`src/rtl/mem_io_ctrl.sv`:
```
// LC-3 memory-side responder: MAR/MDR, external memory req/ack handshake,
// memory-mapped keyboard/display registers and the microsequencer ready flag.
module mem_io_ctrl #(
  parameter logic [15:0] IO_BASE   = 16'hFE00,
  parameter logic [15:0] KBSR_ADDR = 16'hFE00,
  parameter logic [15:0] KBDR_ADDR = 16'hFE02,
  parameter logic [15:0] DSR_ADDR  = 16'hFE04,
  parameter logic [15:0] DDR_ADDR  = 16'hFE06
) (
  input  logic        i_CLK,
  input  logic        i_Reset_n,
  input  logic        i_LD_MAR,
  input  logic        i_LD_MDR,
  input  logic        i_MIO_EN,
  input  logic        i_R_W,
  input  logic [15:0] i_Bus,
  output logic [15:0] o_MDR,
  output logic        o_R,
  output logic [15:0] o_Mem_Addr,
  output logic [15:0] o_Mem_WData,
  output logic        o_Mem_WE,
  output logic        o_Mem_Req,
  input  logic        i_Mem_Ack,
  input  logic [15:0] i_Mem_RData,
  input  logic        i_KB_Valid,
  input  logic [7:0]  i_KB_Data,
  input  logic        i_Disp_Ready,
  output logic        o_Disp_Valid,
  output logic [7:0]  o_Disp_Data,
  output logic        o_KB_IE
);

  typedef enum logic [1:0] {
    S_IDLE = 2'd0,
    S_REQ  = 2'd1,
    S_WAIT = 2'd2,
    S_DONE = 2'd3
  } state_t;

  state_t      state_q;
  logic [15:0] mar_q, mdr_q, rdlat_q;
  logic        we_q;
  logic        r_q, req_q, mem_we_q, disp_valid_q;
  logic [7:0]  disp_data_q;
  logic        kb_rdy_q, kb_ie_q;
  logic [7:0]  kb_char_q;

  logic        start_s, is_io_s, kbdr_rd_s, kbsr_wr_s, ddr_wr_s;
  logic [15:0] io_rdata_s;

  // Access decode, evaluated against the MAR seen in IDLE
  always_comb begin
    start_s   = (state_q == S_IDLE) && i_MIO_EN;
    is_io_s   = (mar_q[15:8] == IO_BASE[15:8]);
    kbdr_rd_s = start_s && is_io_s && !i_R_W && (mar_q == KBDR_ADDR);
    kbsr_wr_s = start_s && is_io_s &&  i_R_W && (mar_q == KBSR_ADDR);
    ddr_wr_s  = start_s && is_io_s &&  i_R_W && (mar_q == DDR_ADDR);
  end

  // I/O register read mux
  always_comb begin
    case (mar_q)
      KBSR_ADDR: io_rdata_s = {kb_rdy_q, kb_ie_q, 14'b0};
      KBDR_ADDR: io_rdata_s = {8'b0, kb_char_q};
      DSR_ADDR:  io_rdata_s = {i_Disp_Ready, 15'b0};
      default:   io_rdata_s = 16'h0000;
    endcase
  end

  // MAR and MDR registers
  always_ff @(posedge i_CLK or negedge i_Reset_n) begin
    if (!i_Reset_n) begin
      mar_q <= 16'h0000;
      mdr_q <= 16'h0000;
    end else begin
      if (i_LD_MAR) mar_q <= i_Bus;
      if (i_LD_MDR) mdr_q <= (i_MIO_EN && !i_R_W) ? rdlat_q : i_Bus;
    end
  end

  // Access FSM with registered strobes; strobes default low so they pulse
  always_ff @(posedge i_CLK or negedge i_Reset_n) begin
    if (!i_Reset_n) begin
      state_q      <= S_IDLE;
      rdlat_q      <= 16'h0000;
      we_q         <= 1'b0;
      r_q          <= 1'b0;
      req_q        <= 1'b0;
      mem_we_q     <= 1'b0;
      disp_valid_q <= 1'b0;
      disp_data_q  <= 8'h00;
    end else begin
      r_q          <= 1'b0;
      req_q        <= 1'b0;
      mem_we_q     <= 1'b0;
      disp_valid_q <= 1'b0;
      case (state_q)
        S_IDLE: begin
          if (i_MIO_EN) begin
            we_q <= i_R_W;
            if (is_io_s) begin
              state_q <= S_DONE;
              r_q     <= 1'b1;
              if (!i_R_W) rdlat_q <= io_rdata_s;
              if (ddr_wr_s) begin
                disp_valid_q <= 1'b1;
                disp_data_q  <= mdr_q[7:0];
              end
            end else begin
              state_q  <= S_REQ;
              req_q    <= 1'b1;
              mem_we_q <= i_R_W;
            end
          end
        end
        S_REQ:  state_q <= S_WAIT;
        S_WAIT: begin
          if (i_Mem_Ack) begin
            state_q <= S_DONE;
            r_q     <= 1'b1;
            if (!we_q) rdlat_q <= i_Mem_RData;
          end
        end
        S_DONE:  state_q <= S_IDLE;
        default: state_q <= S_IDLE;
      endcase
    end
  end

  // Keyboard registers; a new character wins over a same-edge KBDR read clear
  always_ff @(posedge i_CLK or negedge i_Reset_n) begin
    if (!i_Reset_n) begin
      kb_rdy_q  <= 1'b0;
      kb_ie_q   <= 1'b0;
      kb_char_q <= 8'h00;
    end else begin
      if (i_KB_Valid) begin
        kb_rdy_q  <= 1'b1;
        kb_char_q <= i_KB_Data;
      end else if (kbdr_rd_s) begin
        kb_rdy_q <= 1'b0;
      end
      if (kbsr_wr_s) kb_ie_q <= mdr_q[14];
    end
  end

  assign o_MDR        = mdr_q;
  assign o_R          = r_q;
  assign o_Mem_Addr   = mar_q;
  assign o_Mem_WData  = mdr_q;
  assign o_Mem_WE     = mem_we_q;
  assign o_Mem_Req    = req_q;
  assign o_Disp_Valid = disp_valid_q;
  assign o_Disp_Data  = disp_data_q;
  assign o_KB_IE      = kb_ie_q;

endmodule

```
`config.mk`:
```
export PLATFORM = asap7
export DESIGN_NAME = mem_io_ctrl
export DESIGN_NICKNAME = d
export VERILOG_FILES = /design/src/rtl/mem_io_ctrl.sv
export SDC_FILE = /design/constraint.sdc
export NUM_CORES = 1
export LEC_CHECK = 0
export ABC_AREA = 1
export BUFFER_PORTS_ARGS = -buffer_cell BUFx4_ASAP7_75t_R
export CORE_MARGIN = 1
export CORE_UTILIZATION = 55
export CORNER = TC
export CTS_CLUSTER_DIAMETER = 25
export DETAILED_ROUTE_END_ITERATION = 6
export PLACE_DENSITY = 0.83
export SETUP_SLACK_MARGIN = 40.0
export SYNTH_ARGS = -nofsm -noshare
export SYNTH_HDL_FRONTEND = slang
export SYNTH_SLANG_ARGS = --single-unit
export TNS_END_PERCENT = 1
```
`constraint.sdc`:
```
# times in ps, capacitances in fF
create_clock -name i_CLK -period 690 [get_ports i_CLK]
set_clock_uncertainty 10 [all_clocks]
set_input_delay 69 -clock i_CLK [delete_from_list [all_inputs] [get_ports i_CLK]]
set_output_delay 69 -clock i_CLK [all_outputs]
set_load 5 [all_outputs]
```
`asap7_excerpts/config.mk`:
```
# Excerpt of asap7/config.mk
# A value set with ?= is a default, which the design's own settings replace.
export DONT_USE_CELLS          = *x1p*_ASAP7* *xp*_ASAP7*
export DONT_USE_CELLS          += SDF* ICG*
export PLACE_DENSITY ?= 0.60
export MIN_ROUTING_LAYER       ?= M2
export MIN_CLK_ROUTING_LAYER   ?= M4
export MAX_ROUTING_LAYER       ?= M7
```
`asap7_excerpts/tech.lef`:
```
# Excerpt of asap7/lef/asap7_tech_1x_201209.lef
LAYER M1
  TYPE ROUTING ;
  DIRECTION VERTICAL ;
  PITCH 0.036 ;
  WIDTH 0.018 ;
END M1
LAYER M2
  TYPE ROUTING ;
  DIRECTION HORIZONTAL ;
  WIDTH 0.018 ;
  PITCH 0.045 0.036 ;
END M2
LAYER M3
  TYPE ROUTING ;
  DIRECTION VERTICAL ;
  PITCH 0.036 ;
  WIDTH 0.018 ;
END M3
LAYER M4
  TYPE ROUTING ;
  DIRECTION HORIZONTAL ;
  PITCH 0.048 ;
  WIDTH 0.024 ;
END M4
LAYER M5
  TYPE ROUTING ;
  DIRECTION VERTICAL ;
  PITCH 0.048 ;
  WIDTH 0.024 ;
END M5
LAYER M6
  TYPE ROUTING ;
  DIRECTION HORIZONTAL ;
  PITCH 0.064 ;
  WIDTH 0.032 ;
END M6
LAYER M7
  TYPE ROUTING ;
  DIRECTION VERTICAL ;
  PITCH 0.064 ;
  WIDTH 0.032 ;
  TYPE ROUTING ;
  DIRECTION VERTICAL ;
END M7
# Excerpt of asap7/lef/asap7sc7p5t_28_R_1x_220121a.lef
SITE asap7sc7p5t
  CLASS CORE ;
  SIZE 0.054 BY 0.270 ;
END asap7sc7p5t
```
`asap7_excerpts/setRC.tcl`:
```
# Excerpt of asap7/setRC.tcl
# kohm/um and fF/um, for estimates until the routed wires are extracted.
set_layer_rc -layer M2 -resistance 4.62311E-02 -capacitance 1.84542E-01
set_layer_rc -layer M3 -resistance 3.63251E-02 -capacitance 1.53955E-01
set_layer_rc -layer M4 -resistance 2.03083E-02 -capacitance 1.89434E-01
set_layer_rc -layer M5 -resistance 1.93005E-02 -capacitance 1.71593E-01
set_layer_rc -layer M6 -resistance 1.18619E-02 -capacitance 1.76146E-01
set_layer_rc -layer M7 -resistance 1.25311E-02 -capacitance 1.47030E-01
set_wire_rc -signal -resistance 3.23151E-02 -capacitance 1.73323E-01
set_wire_rc -clock -resistance 5.13971E-02 -capacitance 1.44549E-01
```
`asap7_excerpts/cells.lib`:
```
/* An excerpt, not the whole library; the values are those that the flow read. It holds, for a
   selection of cell families, the type with the most total area after synthesis of the first run.
   It also covers part of the worst setup path after synthesis of the first run. Some of that path's
   arcs have their delay table, with only the index points near the path's slews and loads. Where
   several tables fit an arc's edges, the slowest sets its delay; tables that set no delay on this
   path are left out. The other tables are samples, cut to their first index points. All files have
   the units and conditions of the first. Everything else is left out. */
/* asap7/lib/NLDM/asap7sc7p5t_AO_RVT_TT_nldm_211120.lib.gz */
library (asap7sc7p5t_AO_RVT_TT_nldm_211120) {
  delay_model : table_lookup;
  capacitive_load_unit (1,ff);
  leakage_power_unit : "1pW";
  time_unit : "1ps";
  voltage_unit : "1V";
  nom_temperature : 25;
  nom_voltage : 0.7;
  operating_conditions (PVT_0P7V_25C) {
    process : 1;
    temperature : 25;
    voltage : 0.7;
  }
  lu_table_template (delay_template_7x7_x1) {
    variable_1 : input_net_transition;
    variable_2 : total_output_net_capacitance;
  }
  cell (AO21x1_ASAP7_75t_R) {
    area : 0.08748;
    leakage_power () {
      value : 121.333;
    }
    pin (Y) {
      direction : output;
      function : "(A1 * A2) + (B)";
      max_capacitance : 46.08;
    }
    pin (A1) {
      direction : input;
      capacitance : 0.556025;
      rise_capacitance : 0.556025;
      fall_capacitance : 0.547479;
    }
    pin (A2) {
      direction : input;
      capacitance : 0.57002;
      rise_capacitance : 0.57002;
      fall_capacitance : 0.56961;
    }
    pin (B) {
      direction : input;
      capacitance : 0.570737;
      rise_capacitance : 0.56451;
      fall_capacitance : 0.570737;
    }
  }
  cell (AO21x2_ASAP7_75t_R) {
    area : 0.10206;
    pin (Y) {
      direction : output;
      function : "(A1 * A2) + (B)";
      max_capacitance : 92.16;
      timing () {
        related_pin : "B";
        timing_sense : positive_unate;
        timing_type : combinational;
        when : "(!A1 * A2)";
        cell_rise (delay_template_7x7_x1) {
          index_1 ("10, 20");
          index_2 ("1.44, 2.88");
          values ( \
            "17.4474, 20.7418", \
            "20.6927, 23.9607" \
          );
        }
      }
    }
    pin (A1) {
      direction : input;
      capacitance : 0.556339;
      rise_capacitance : 0.556339;
      fall_capacitance : 0.548766;
    }
    pin (A2) {
      direction : input;
      capacitance : 0.5718;
      rise_capacitance : 0.5718;
      fall_capacitance : 0.571398;
    }
    pin (B) {
      direction : input;
      capacitance : 0.572446;
      rise_capacitance : 0.565206;
      fall_capacitance : 0.572446;
    }
  }
}
/* asap7/lib/NLDM/asap7sc7p5t_INVBUF_RVT_TT_nldm_220122.lib.gz */
library (asap7sc7p5t_INVBUF_RVT_TT_nldm_211120) {
  lu_table_template (delay_template_7x7_x1) {
    variable_1 : input_net_transition;
    variable_2 : total_output_net_capacitance;
  }
  cell (BUFx12f_ASAP7_75t_R) {
    area : 0.26244;
    pin (Y) {
      direction : output;
      function : "A";
      max_capacitance : 368.64;
      timing () {
        related_pin : "A";
        timing_sense : positive_unate;
        timing_type : combinational;
        cell_fall (delay_template_7x7_x1) {
          index_1 ("10, 20, 40, 80");
          index_2 ("5.76, 11.52");
          values ( \
            "18.1214, 20.4883", \
            "21.6225, 23.9807", \
            "27.5888, 30.0249", \
            "35.7581, 38.3931" \
          );
        }
      }
    }
    pin (A) {
      direction : input;
      capacitance : 2.34288;
      rise_capacitance : 2.34288;
      fall_capacitance : 2.34141;
    }
  }
  cell (INVx4_ASAP7_75t_R) {
    area : 0.08748;
    pin (Y) {
      direction : output;
      function : "!A";
      max_capacitance : 184.32;
      timing () {
        related_pin : "A";
        timing_sense : negative_unate;
        timing_type : combinational;
        cell_rise (delay_template_7x7_x1) {
          index_1 ("40, 80, 160");
          index_2 ("5.76, 11.52");
          values ( \
            "20.2065, 28.0286", \
            "27.3178, 38.2356", \
            "37.1948, 52.3909" \
          );
        }
      }
    }
    pin (A) {
      direction : input;
      capacitance : 2.33645;
      rise_capacitance : 2.3361;
      fall_capacitance : 2.33645;
    }
  }
}
/* asap7/lib/NLDM/asap7sc7p5t_SEQ_RVT_TT_nldm_220123.lib */
library (asap7sc7p5t_SEQ_RVT_TT_nldm_220123) {
  lu_table_template (delay_template_7x7) {
    variable_1 : input_net_transition;
    variable_2 : total_output_net_capacitance;
  }
  power_lut_template (passive_power_template_7x1) {
    variable_1 : input_transition_time;
  }
  cell (DFFASRHQNx1_ASAP7_75t_R) {
    area : 0.37908;
    leakage_power () {
      value : 288.555;
    }
    pin (QN) {
      direction : output;
      function : "IQN";
      max_capacitance : 46.08;
      timing () {
        related_pin : "CLK";
        timing_sense : non_unate;
        timing_type : rising_edge;
        cell_fall (delay_template_7x7) {
          index_1 ("5, 10");
          index_2 ("5.76, 11.52");
          values ( \
            "80.6453, 102.26", \
            "82.3745, 103.994" \
          );
        }
      }
    }
    pin (CLK) {
      direction : input;
      capacitance : 0.462899;
      rise_capacitance : 0.462899;
      fall_capacitance : 0.461096;
      internal_power () {
        when : "(!D * !RESETN * !SETN * !QN)";
        rise_power (passive_power_template_7x1) {
          index_1 ("5, 10");
          values ( \
            "0.267014, 0.264108" \
          );
        }
      }
    }
    pin (D) {
      direction : input;
      capacitance : 0.561679;
      rise_capacitance : 0.561679;
      fall_capacitance : 0.558755;
    }
    pin (RESETN) {
      direction : input;
      capacitance : 0.73979;
      rise_capacitance : 0.73979;
      fall_capacitance : 0.737324;
    }
    pin (SETN) {
      direction : input;
      capacitance : 1.07945;
      rise_capacitance : 1.07724;
      fall_capacitance : 1.07945;
    }
    ff (IQN,IQNN) {
      clear : "!SETN";
      clocked_on : "CLK";
      next_state : "!D";
      preset : "!RESETN";
    }
  }
}
/* asap7/lib/NLDM/asap7sc7p5t_SIMPLE_RVT_TT_nldm_211120.lib.gz */
library (asap7sc7p5t_SIMPLE_RVT_TT_nldm_211120) {
  lu_table_template (delay_template_7x7_x1) {
    variable_1 : input_net_transition;
    variable_2 : total_output_net_capacitance;
  }
  cell (NAND2x2_ASAP7_75t_R) {
    area : 0.1458;
    pin (Y) {
      direction : output;
      function : "(!A) + (!B)";
      max_capacitance : 92.16;
      timing () {
        related_pin : "B";
        timing_sense : negative_unate;
        timing_type : combinational;
        cell_fall (delay_template_7x7_x1) {
          index_1 ("20, 40");
          index_2 ("2.88, 5.76");
          values ( \
            "13.2746, 17.8812", \
            "17.0663, 23.338" \
          );
        }
      }
    }
    pin (A) {
      direction : input;
      capacitance : 1.92205;
      rise_capacitance : 1.92205;
      fall_capacitance : 1.84754;
    }
    pin (B) {
      direction : input;
      capacitance : 2.03952;
      rise_capacitance : 2.03814;
      fall_capacitance : 2.03952;
    }
  }
  cell (NOR2x1_ASAP7_75t_R) {
    area : 0.08748;
    leakage_power () {
      value : 82.0628;
    }
    pin (Y) {
      direction : output;
      function : "(!A * !B)";
      max_capacitance : 46.08;
      timing () {
        related_pin : "B";
        timing_sense : negative_unate;
        timing_type : combinational;
        cell_rise (delay_template_7x7_x1) {
          index_1 ("5, 10, 20, 40");
          index_2 ("0.72, 1.44");
          values ( \
            "8.21993, 11.1629", \
            "9.71345, 12.7294", \
            "12.2779, 15.8252", \
            "15.6756, 20.4139" \
          );
        }
      }
    }
    pin (A) {
      direction : input;
      capacitance : 1.00136;
      rise_capacitance : 0.963743;
      fall_capacitance : 1.00136;
    }
    pin (B) {
      direction : input;
      capacitance : 1.01718;
      rise_capacitance : 1.01718;
      fall_capacitance : 1.01471;
    }
  }
}
```
---- Word-level counts from Yosys, hierarchy flattened ----
Index checks and enable logic that the tools add are counted.
cells by class
  equal/unequal tests ..................... 13
  multiplexer cells ....................... 28
  reduce and logical (&&, ||, !) cells .... 16
operators with widths
  cell                    number
  $mux W16                6
  $eq A16 B16 Y1 const B  4
  $pmux W16 S3            1
  $pmux W16 S2            1
  $mux W1                 15
  $ne A2 B2 Y1 const B    5
  $eq A8 B8 Y1 const B    1
  $logic_and A1 B1 Y1     8
  $pmux W2 S4             1
  $mux W2                 3
  $reduce_and A6 Y1       1
  $eq A2 B2 Y1 const B    2
  $reduce_and A2 Y1       2
  $reduce_and A4 Y1       1
  $reduce_bool A2 Y1      2
  $eq A2 B1 Y1 const B    1
  $logic_not A2 Y1        1
  $pmux W1 S2             1
  $logic_not A1 Y1        1
word-level totals
  register bits after elaboration ......... 73
  input port bits ......................... 49
  output and inout port bits .............. 61
  word-level logic and storage cells ...... 70

---- Logic depth before layout (Yosys ltp) ----
Gate-level depths: netlist of the first run.
  depth in word-level cells ............... 9
  depth in mapped cells ................... 9
  gate-level depth less buffers ........... 8

---- Least setup slack after synthesis of the first run ----
No wires, ideal clock.
  path kind ............................... register to register
  start point ............................. register state_q[1]
  end point ............................... register rdlat_q[13]
  setup time .............................. 18.7 ps
  arrival time ............................ 253.8 ps
  required time ........................... 661.3 ps
  setup slack ............................. 407.5 ps
  cell stages (with the launch flop) ...... 10
  path buffers ............................ 1
  clock period less this slack ............ 282.5 ps
  cells stage by stage .................... DFFASRHQNx1 -> INVx4 -> NAND2x2 -> NOR2x1 -> NOR2x1 -> NAND2x1 -> NOR2x2 -> BUFx12f -> NOR2x1 -> AO21x2
between the ends
  longest elaborated chain between the ends .. 3
  elaborated cells on any way between the ends .. 10
  those cells by class .................... 6 x eq/ne; 1 x mux; 3 x reduce/logical
ends and longest elaborated chain
  what                                                          line  RTL
  start: declaration                                            40    state_t state_q;
  start signal: assignment                                      84    state_q <= S_IDLE;
  start signal: assignment                                      102   state_q <= S_DONE;
  start signal: assignment                                      110   state_q <= S_REQ;
  $eq A2 B2 Y1 or $logic_not A2 Y1 (tied branches)              97    case (state_q)
  $ne A2 B2 Y1 (no line) or $reduce_bool A2 Y1 (tied branches)  --
  $reduce_and A6 Y1 (no line)                                   --
  end signal: assignment                                        104   if (!i_R_W) rdlat_q <= io_rdata_s;
  end signal: assignment                                        121   if (!we_q) rdlat_q <= i_Mem_RData;
  end: declaration                                              41    logic [15:0] mar_q, mdr_q, rdlat_q;
Several ways; a longest one is shown, not always the timed one.
A chain may end at the register's enable or synchronous reset.

---- Worst setup path after layout of the first run ----
  start point ............................. register state_q[0]
  end point ............................... register rdlat_q[5]
Same word-level chain as after synthesis.

---- Use of the excerpt's cells after synthesis of the first run ----
instances and area
  cell type                      number  area (um^2)
  DFFASRHQNx1                    73      27.673
  NOR2x1                         58      5.074
  AO21x1                         52      4.549
  NAND2x2                        7       1.021
  AO21x2                         6       0.612
  BUFx12f                        2       0.525
  INVx4                          1       0.087
  types not in the excerpt (20)  210     17.146
  all cells                      409     56.687

---- Slew, load and delay along the worst setup path after synthesis of the first run ----
No wires, ideal clock.
start of the path
  path kind ............................... register to register
  clock arrival at the launching flip-flop .. 0.0 ps
arcs
  cell type    timing arc  edges         input slew (ps)  load (fF)  cell delay (ps)
  DFFASRHQNx1  CLK -> QN   rise -> fall  0.0              6.59       82.0
  INVx4        A -> Y      fall -> rise  61.5             6.81       25.8
  NAND2x2      B -> Y      rise -> fall  30.0             4.43       18.1
  NOR2x1       B -> Y      fall -> rise  22.1             1.02       14.2
  NOR2x1       B -> Y      rise -> fall  17.0             1.45       13.9
  NAND2x1      B -> Y      fall -> rise  16.9             3.37       23.5
  NOR2x2       B -> Y      rise -> fall  36.6             5.27       24.2
  BUFx12f      A -> Y      fall -> fall  29.4             10.15      26.3
  NOR2x1       B -> Y      fall -> rise  11.9             0.57       9.5
  AO21x2       B -> Y      rise -> rise  13.1             0.56       16.4
at the end point
  arrival time ............................ 253.8 ps
  required time ........................... 661.3 ps
  setup slack ............................. 407.5 ps

==> results of run 1 <==
## metal layers
metal,part of all wire [%],vias to the layer above
M4,11,77
M6,0,0
M1,-,1512
M7,0,-
M2,35,2025
M5,6.5,2
M3,47,281
## power breakdown
group	total, mW	internal [mW]	switching (mW)
registers	0.153	0.132	0.0208
logic	0.180	0.0722	0.107
clock network	0.0785	0.0369	0.0416
total	0.411	0.242	0.170
## layout make-up
cell class              instances  area [um2]
repair buffers                109       11.12
fillers                       535       29.31
flip-flops and latches         73       27.67
well taps                      74       2.158
clock buffers                  15       1.531
inverters                      68       3.047
multi-input cells             232       22.77
tie cells                      73       3.193
clock inverters                 1     0.07290
## logic make-up after synthesis
| logic type | Yosys count | synth area share [%] |
|---|---|---|
| simple gates | 125 | 21.24 |
| compound gates | 107 | 18.93 |
| buf+inv | 103 | 10.93 |
| flops | 73 | 48.82 |
| other cells | 1 | 0.07716 |
## flip-flops by register name (all words and copies together), names as in the netlist
signal        flops
kb_char_q         8
kb_rdy_q          1
o_Disp_Data       8
o_Disp_Valid      1
o_KB_IE           1
o_MDR            16
o_Mem_Addr       16
o_Mem_Req         1
o_Mem_WE          1
o_R               1
rdlat_q          16
state_q           2
we_q              1
## path summary, 6_finish.rpt
path                                       end  depth (start not counted)  startpoint  slack, ps
worst max-delay path                rdlat_q[5]                          7  state_q[0]        280
worst min-delay path                   o_KB_IE                          1   i_Reset_n         11
worst max register to register      rdlat_q[5]                          7  state_q[0]        280
worst min register to register  o_Disp_Data[2]                          1    o_MDR[2]         39
max in group asynchronous             o_MDR[2]                          1   i_Reset_n        599
min in group i_CLK               o_Mem_Addr[8]                          2    i_Bus[8]         16
## Yosys cell counts
cell type and n:
DFFASRHQNx1 73, INVx1 65, NOR2x1 58, AO21x1 52, BUFx2 30, NAND2x1 25
AOI21x1 20, AND3x1 17, OAI21x1 11, OA21x2 10, NAND2x2 7, AO21x2 6
OA211x2 6, AND2x2 4, BUFx6f 3, NOR2x2 3, AND4x1 2, AO32x1 2
BUFx12f 2, INVx2 2, NAND3x1 2, NOR3x1 2, OR2x2 2, OR3x1 2
INVx4 1, NAND3x2 1, TIEHIx1 1
## worst reg2reg max path, delay by kind of cell (launching register included)
kind               cells  stage delay [ps]
DFF                    1              129
and+or+nand+nor        6              229
AOI/OAI and AO/OA      1               19
==> impl_metrics.toml, run 1 <==
[status]
status = "completed"

[worst_setup_path]
crit_required_ps = 722
critical-path-top-delay-family = "simple AND/OR/NAND/NOR gates"
end_kind = "flip-flop"
worstSetupPathType = "reg -> reg"
critPathBufInv = 0
cp-start-kind = "flip-flop"
worst_path_max_delay_cell = "DFFASRHQNx1"
crit_arrival_ps = 442
cp_max_fo = 31
slowest_delay_ps = 129
crit_chain = "NAND2x2, NOR2x1, NOR2x1, NAND2x1, NOR2x2, NOR2x1, AOI21x1"
path_common_cell = "NOR2x1"

[cts]
cts_buffer_depth = 2
clock_latency_ps = 65
htreeDepth = 3
clk_pin_slew_ps = 35
postCtsSetupRepairBufs = 0
holdBufCountCts = 0
cts_tree = "done"
cts_resized = 0
cts.sinks = 73
cts-root-buf = "BUFx2"
cts_inserted_buffers = 9

[die]
rows = 37
die_h_um = 12.15
initial_core_util_pct = 56.19
die_w_um = 12.15
io_pins = 110
core_um2 = 100.9
die_area_um2 = 147.7

[synthesis]
netlist_instances = 409
synth_cell_types = 27
synth_top_cell_area_share_pct = 48.82
netlist_area_um2 = 56.69
ys.warnings.count = 1
synth_top_area_cell = "DFFASRHQNx1"
syn_avg_cell_area_um2 = 0.1386
yosys-top-cells-area = "DFFASRHQNx1 (49%), NOR2x1 (9.0%), AO21x1 (8.0%), INVx1 (5.0%), AOI21x1 (4.1%)"
synth-seq-cells = 73
ys_seq_area_share_pct = 48.82

[drt]
drtIter0Drc = 92
drc = 0
wirelength_m2_um = 378
first_pass_iters = 4
wl_mm = 1.065
ant_nets = 0
routedWlPerCell_um = 1.651
vias_per_cell = 6.042
dr_wl_m3_um = 496
wl_m4_um = 121
num_vias = 3897

[timing]
setup_viol = 0
max_slew_margin_pct = 39.94
final.period_utilization_pct = 59.35
finalHoldViolCount = 0
maxSlewViolCount = 0
fmax_ghz = 2.442
final.setup.tns_ps = 0
worst_hold_slack_ps = 10.81
rsz0062_at_grt = "no"
min_period_ps = 409.5
worst_slack_ps = 280.5
worst_slew_pin_slew_ps = 192.2

[worst_hold_path]
hold_class = "in -> async"

[finish]
area_growth_pct = 26.26
drive_gt1_share_pct = 29.25
fin_cells = 645
final_cell_mix = "BUFx4 (109), DFFASRHQNx1 (73), TIEHIx1 (73)"
nNetsFinal = 615
finalInstanceArea_um2 = 71.57
layout_commonest_cell = "BUFx4"
fin_util_pct = 70.95
n_antenna_cell = 0

[placement]
place_area_um2 = 69.97
dp_slack_ps = 292.2
io_buffer_count = 109
dp_cells = 629
hpwl_um = 835.1
place.gp.congestion = 0.5586

[power]
leakagePower_nw = 48.99
power_per_cell_area_nw_per_um2 = 5747
ir_worst_vdd_mv = 2.197
finalPower_uw = 411.4

[job]
cap_violations = 0

[global_routing]
grt_pass1_wl_mm = 1.765
grt_pass1_vias = 3761
grt_max_degree = 74
use_m3_pct = 17.37
track_usage_pct = 9.210
m2_usage_pct = 21.02
grt_overflow_total = 0
use_m4_pct = 2.607
busiest_layer = "M2"
(Power assumes the default switching activity.)
==> run 2, diff against run 1 <==
Settings changed: CORE_UTILIZATION 55 to 49, PLACE_DENSITY 0.83 to 0.78.
Clock period 690 ps to 336 ps, I/O delays scaled along.
==> run 2 against run 1 <==
Via count up 6.4%. Die area up 10%. Cell count up 6.8%. Maximum frequency up 39%. Clock power up 130%.
==> impl_metrics.toml, run 2 (same netlist as run 1, synthesis figures left out) <==
[die]
io_pins = 110
core_um2 = 112.6
die_area_um2 = 162.7
die_w_um = 12.76
die_h_um = 12.76
rows = 39
initial_core_util_pct = 50.35

[status]
status = "completed"

[power]
ir_worst_vdd_mv = 4.389
power_per_cell_area_nw_per_um2 = 11990
leakagePower_nw = 53.16

[worst_hold_path]
hold_class = "in -> reg"
worst_hold_path.endpoint = "kb_rdy_q"
min_from = "i_KB_Valid"
min_path_cells = 3

[timing]
rsz0062_at_grt = "yes"
fmax_ghz = 3.396
max_slew_margin_pct = 32.01
worst_slack_ps = 41.57
setup_viol = 0
maxSlewViolCount = 0
final.period_utilization_pct = 87.63
finalHoldViolCount = 0
final.setup.tns_ps = 0
worst_slew_pin_slew_ps = 217.6
min_period_ps = 294.4

[placement]
io_buffer_count = 109
place.gp.congestion = 0.5618
dp_slack_ps = 4.758
place_area_um2 = 70.70
hpwl_um = 878.2

[finish]
n_antenna_cell = 0
nNetsFinal = 656
drive_gt1_share_pct = 33.88
layout_commonest_cell = "BUFx4"
num-fill-cells = 602
final_cell_mix = "BUFx4 (118), DFFASRHQNx1 (73), TIEHIx1 (73)"
finalInstanceArea_um2 = 75.22
multi_input_area_um2 = 22.77
register_area_um2 = 27.67
area_growth_pct = 32.69

[drt]
drc = 0
vias_per_cell = 6.017
num_vias = 4146
drtIter0Drc = 125
first_pass_iters = 4
wl_mm = 1.158
ant_nets = 0
routedWlPerCell_um = 1.681

[worst_setup_path]
crit_arrival_ps = 327
reg2reg_to = "o_Disp_Data[0]"
critical-path-top-delay-family = "simple AND/OR/NAND/NOR gates"
startpoint = "state_q[0]"
worst_path_max_delay_cell = "DFFASRHQNx1"
cp_max_fo = 17
reg2reg_slack_ps = 42
crit_required_ps = 369
slowest_delay_ps = 62
crit_chain = "BUFx6f, AND3x1, NAND2x1, NOR2x1, NAND2x2, NAND2x1, OAI21x1"
critPathBufInv = 1
worstSetupPathType = "reg -> reg"
cp-start-kind = "flip-flop"
path_common_cell = "NAND2x1"
rr_worst_depth = 7
reg2reg_from = "state_q[0]"
end_kind = "flip-flop"

[cts]
htreeDepth = 3
cts_inserted_buffers = 9
cts-root-buf = "BUFx4"
clk_pin_slew_ps = 22
clock_latency_ps = 62
cts_tree = "done"
cts_buffer_depth = 2
cts.sinks = 73

[job]
cap_violations = 0

[global_routing]
track_usage_pct = 8.841
grt_pass1_wl_mm = 1.862
grt_overflow_total = 0
grt_max_degree = 74
grt_pass1_vias = 3895
==> run 2: how the worst max path moves through the flow <==
stage                      to  slack (ps)  cells past startpoint
4_1_cts        o_Disp_Data[0]          42                      7
2_1_floorplan     rdlat_q[13]          53                      9
3_5_place_dp       rdlat_q[3]           5                      8
6_report       o_Disp_Data[0]          42                      7
5_1_grt        o_Disp_Data[0]          32                      7
3_3_place_gp       rdlat_q[2]          18                      8
==> run 2: what timing repair did <==
action	4_1_cts	5_1_grt
hold buffers	26	5
hold endpoints to repair	61	8
endpoints found under the setup margin	22	20
resized for setup	1	1
setup buffers	3	0
pin swaps	0	1
==> run 2: worst register-to-register path: cells and delay by family (launching register included) <==
kind / cells / stage delay (ps)
AND/OR/NAND/NOR: 5 / 164
flip-flops: 1 / 62
buffers and inverters: 1 / 27
AO/OA/AOI/OAI: 1 / 12
==> run 2: cell type report <==
cell class / instances / share of cell area, %
sequential: 73 / 36.79
clock buffer: 14 / 2.326
tap: 78 / 3.024
timing repair buffer: 150 / 19.19
tie: 73 / 4.245
clock inverter: 1 / 0.09692
inverter: 68 / 4.051
multi-input combinational: 232 / 30.28
==> run 2: layer usage <==
layer | track usage, % | share of wire [%] | routed length (um) | vias to the layer above
M6 | 0 | 0 | 0 | 0
M4 | 2.745 | 11 | 128 | 70
M3 | 16.72 | 47 | 549 | 298
M2 | 21.33 | 37 | 430 | 2186
M1 | - | - | - | 1592
M7 | 0 | 0 | 0 | -
M5 | 3.010 | 4.2 | 49 | 0
==> run 2: stage by stage <==
step                      instances  power [mW]  hold slack [ps]  utilization (%)
final                           689      0.9019            1.723            66.81
after global routing            689      0.9353          0.04161            66.81
after CTS                       684      0.9020           0.1682            66.46
after detailed placement        640      0.7053            46.06            62.79
after global placement          640      0.6969            45.19            62.79
after floorplan                 481      0.6377            2.437                -
==> run 2: power breakdown <==
group          switching (mW)  internal, mW  total [mW]
clock network          0.0852        0.0967       0.182
logic                   0.245         0.174       0.419
registers              0.0280         0.273       0.301
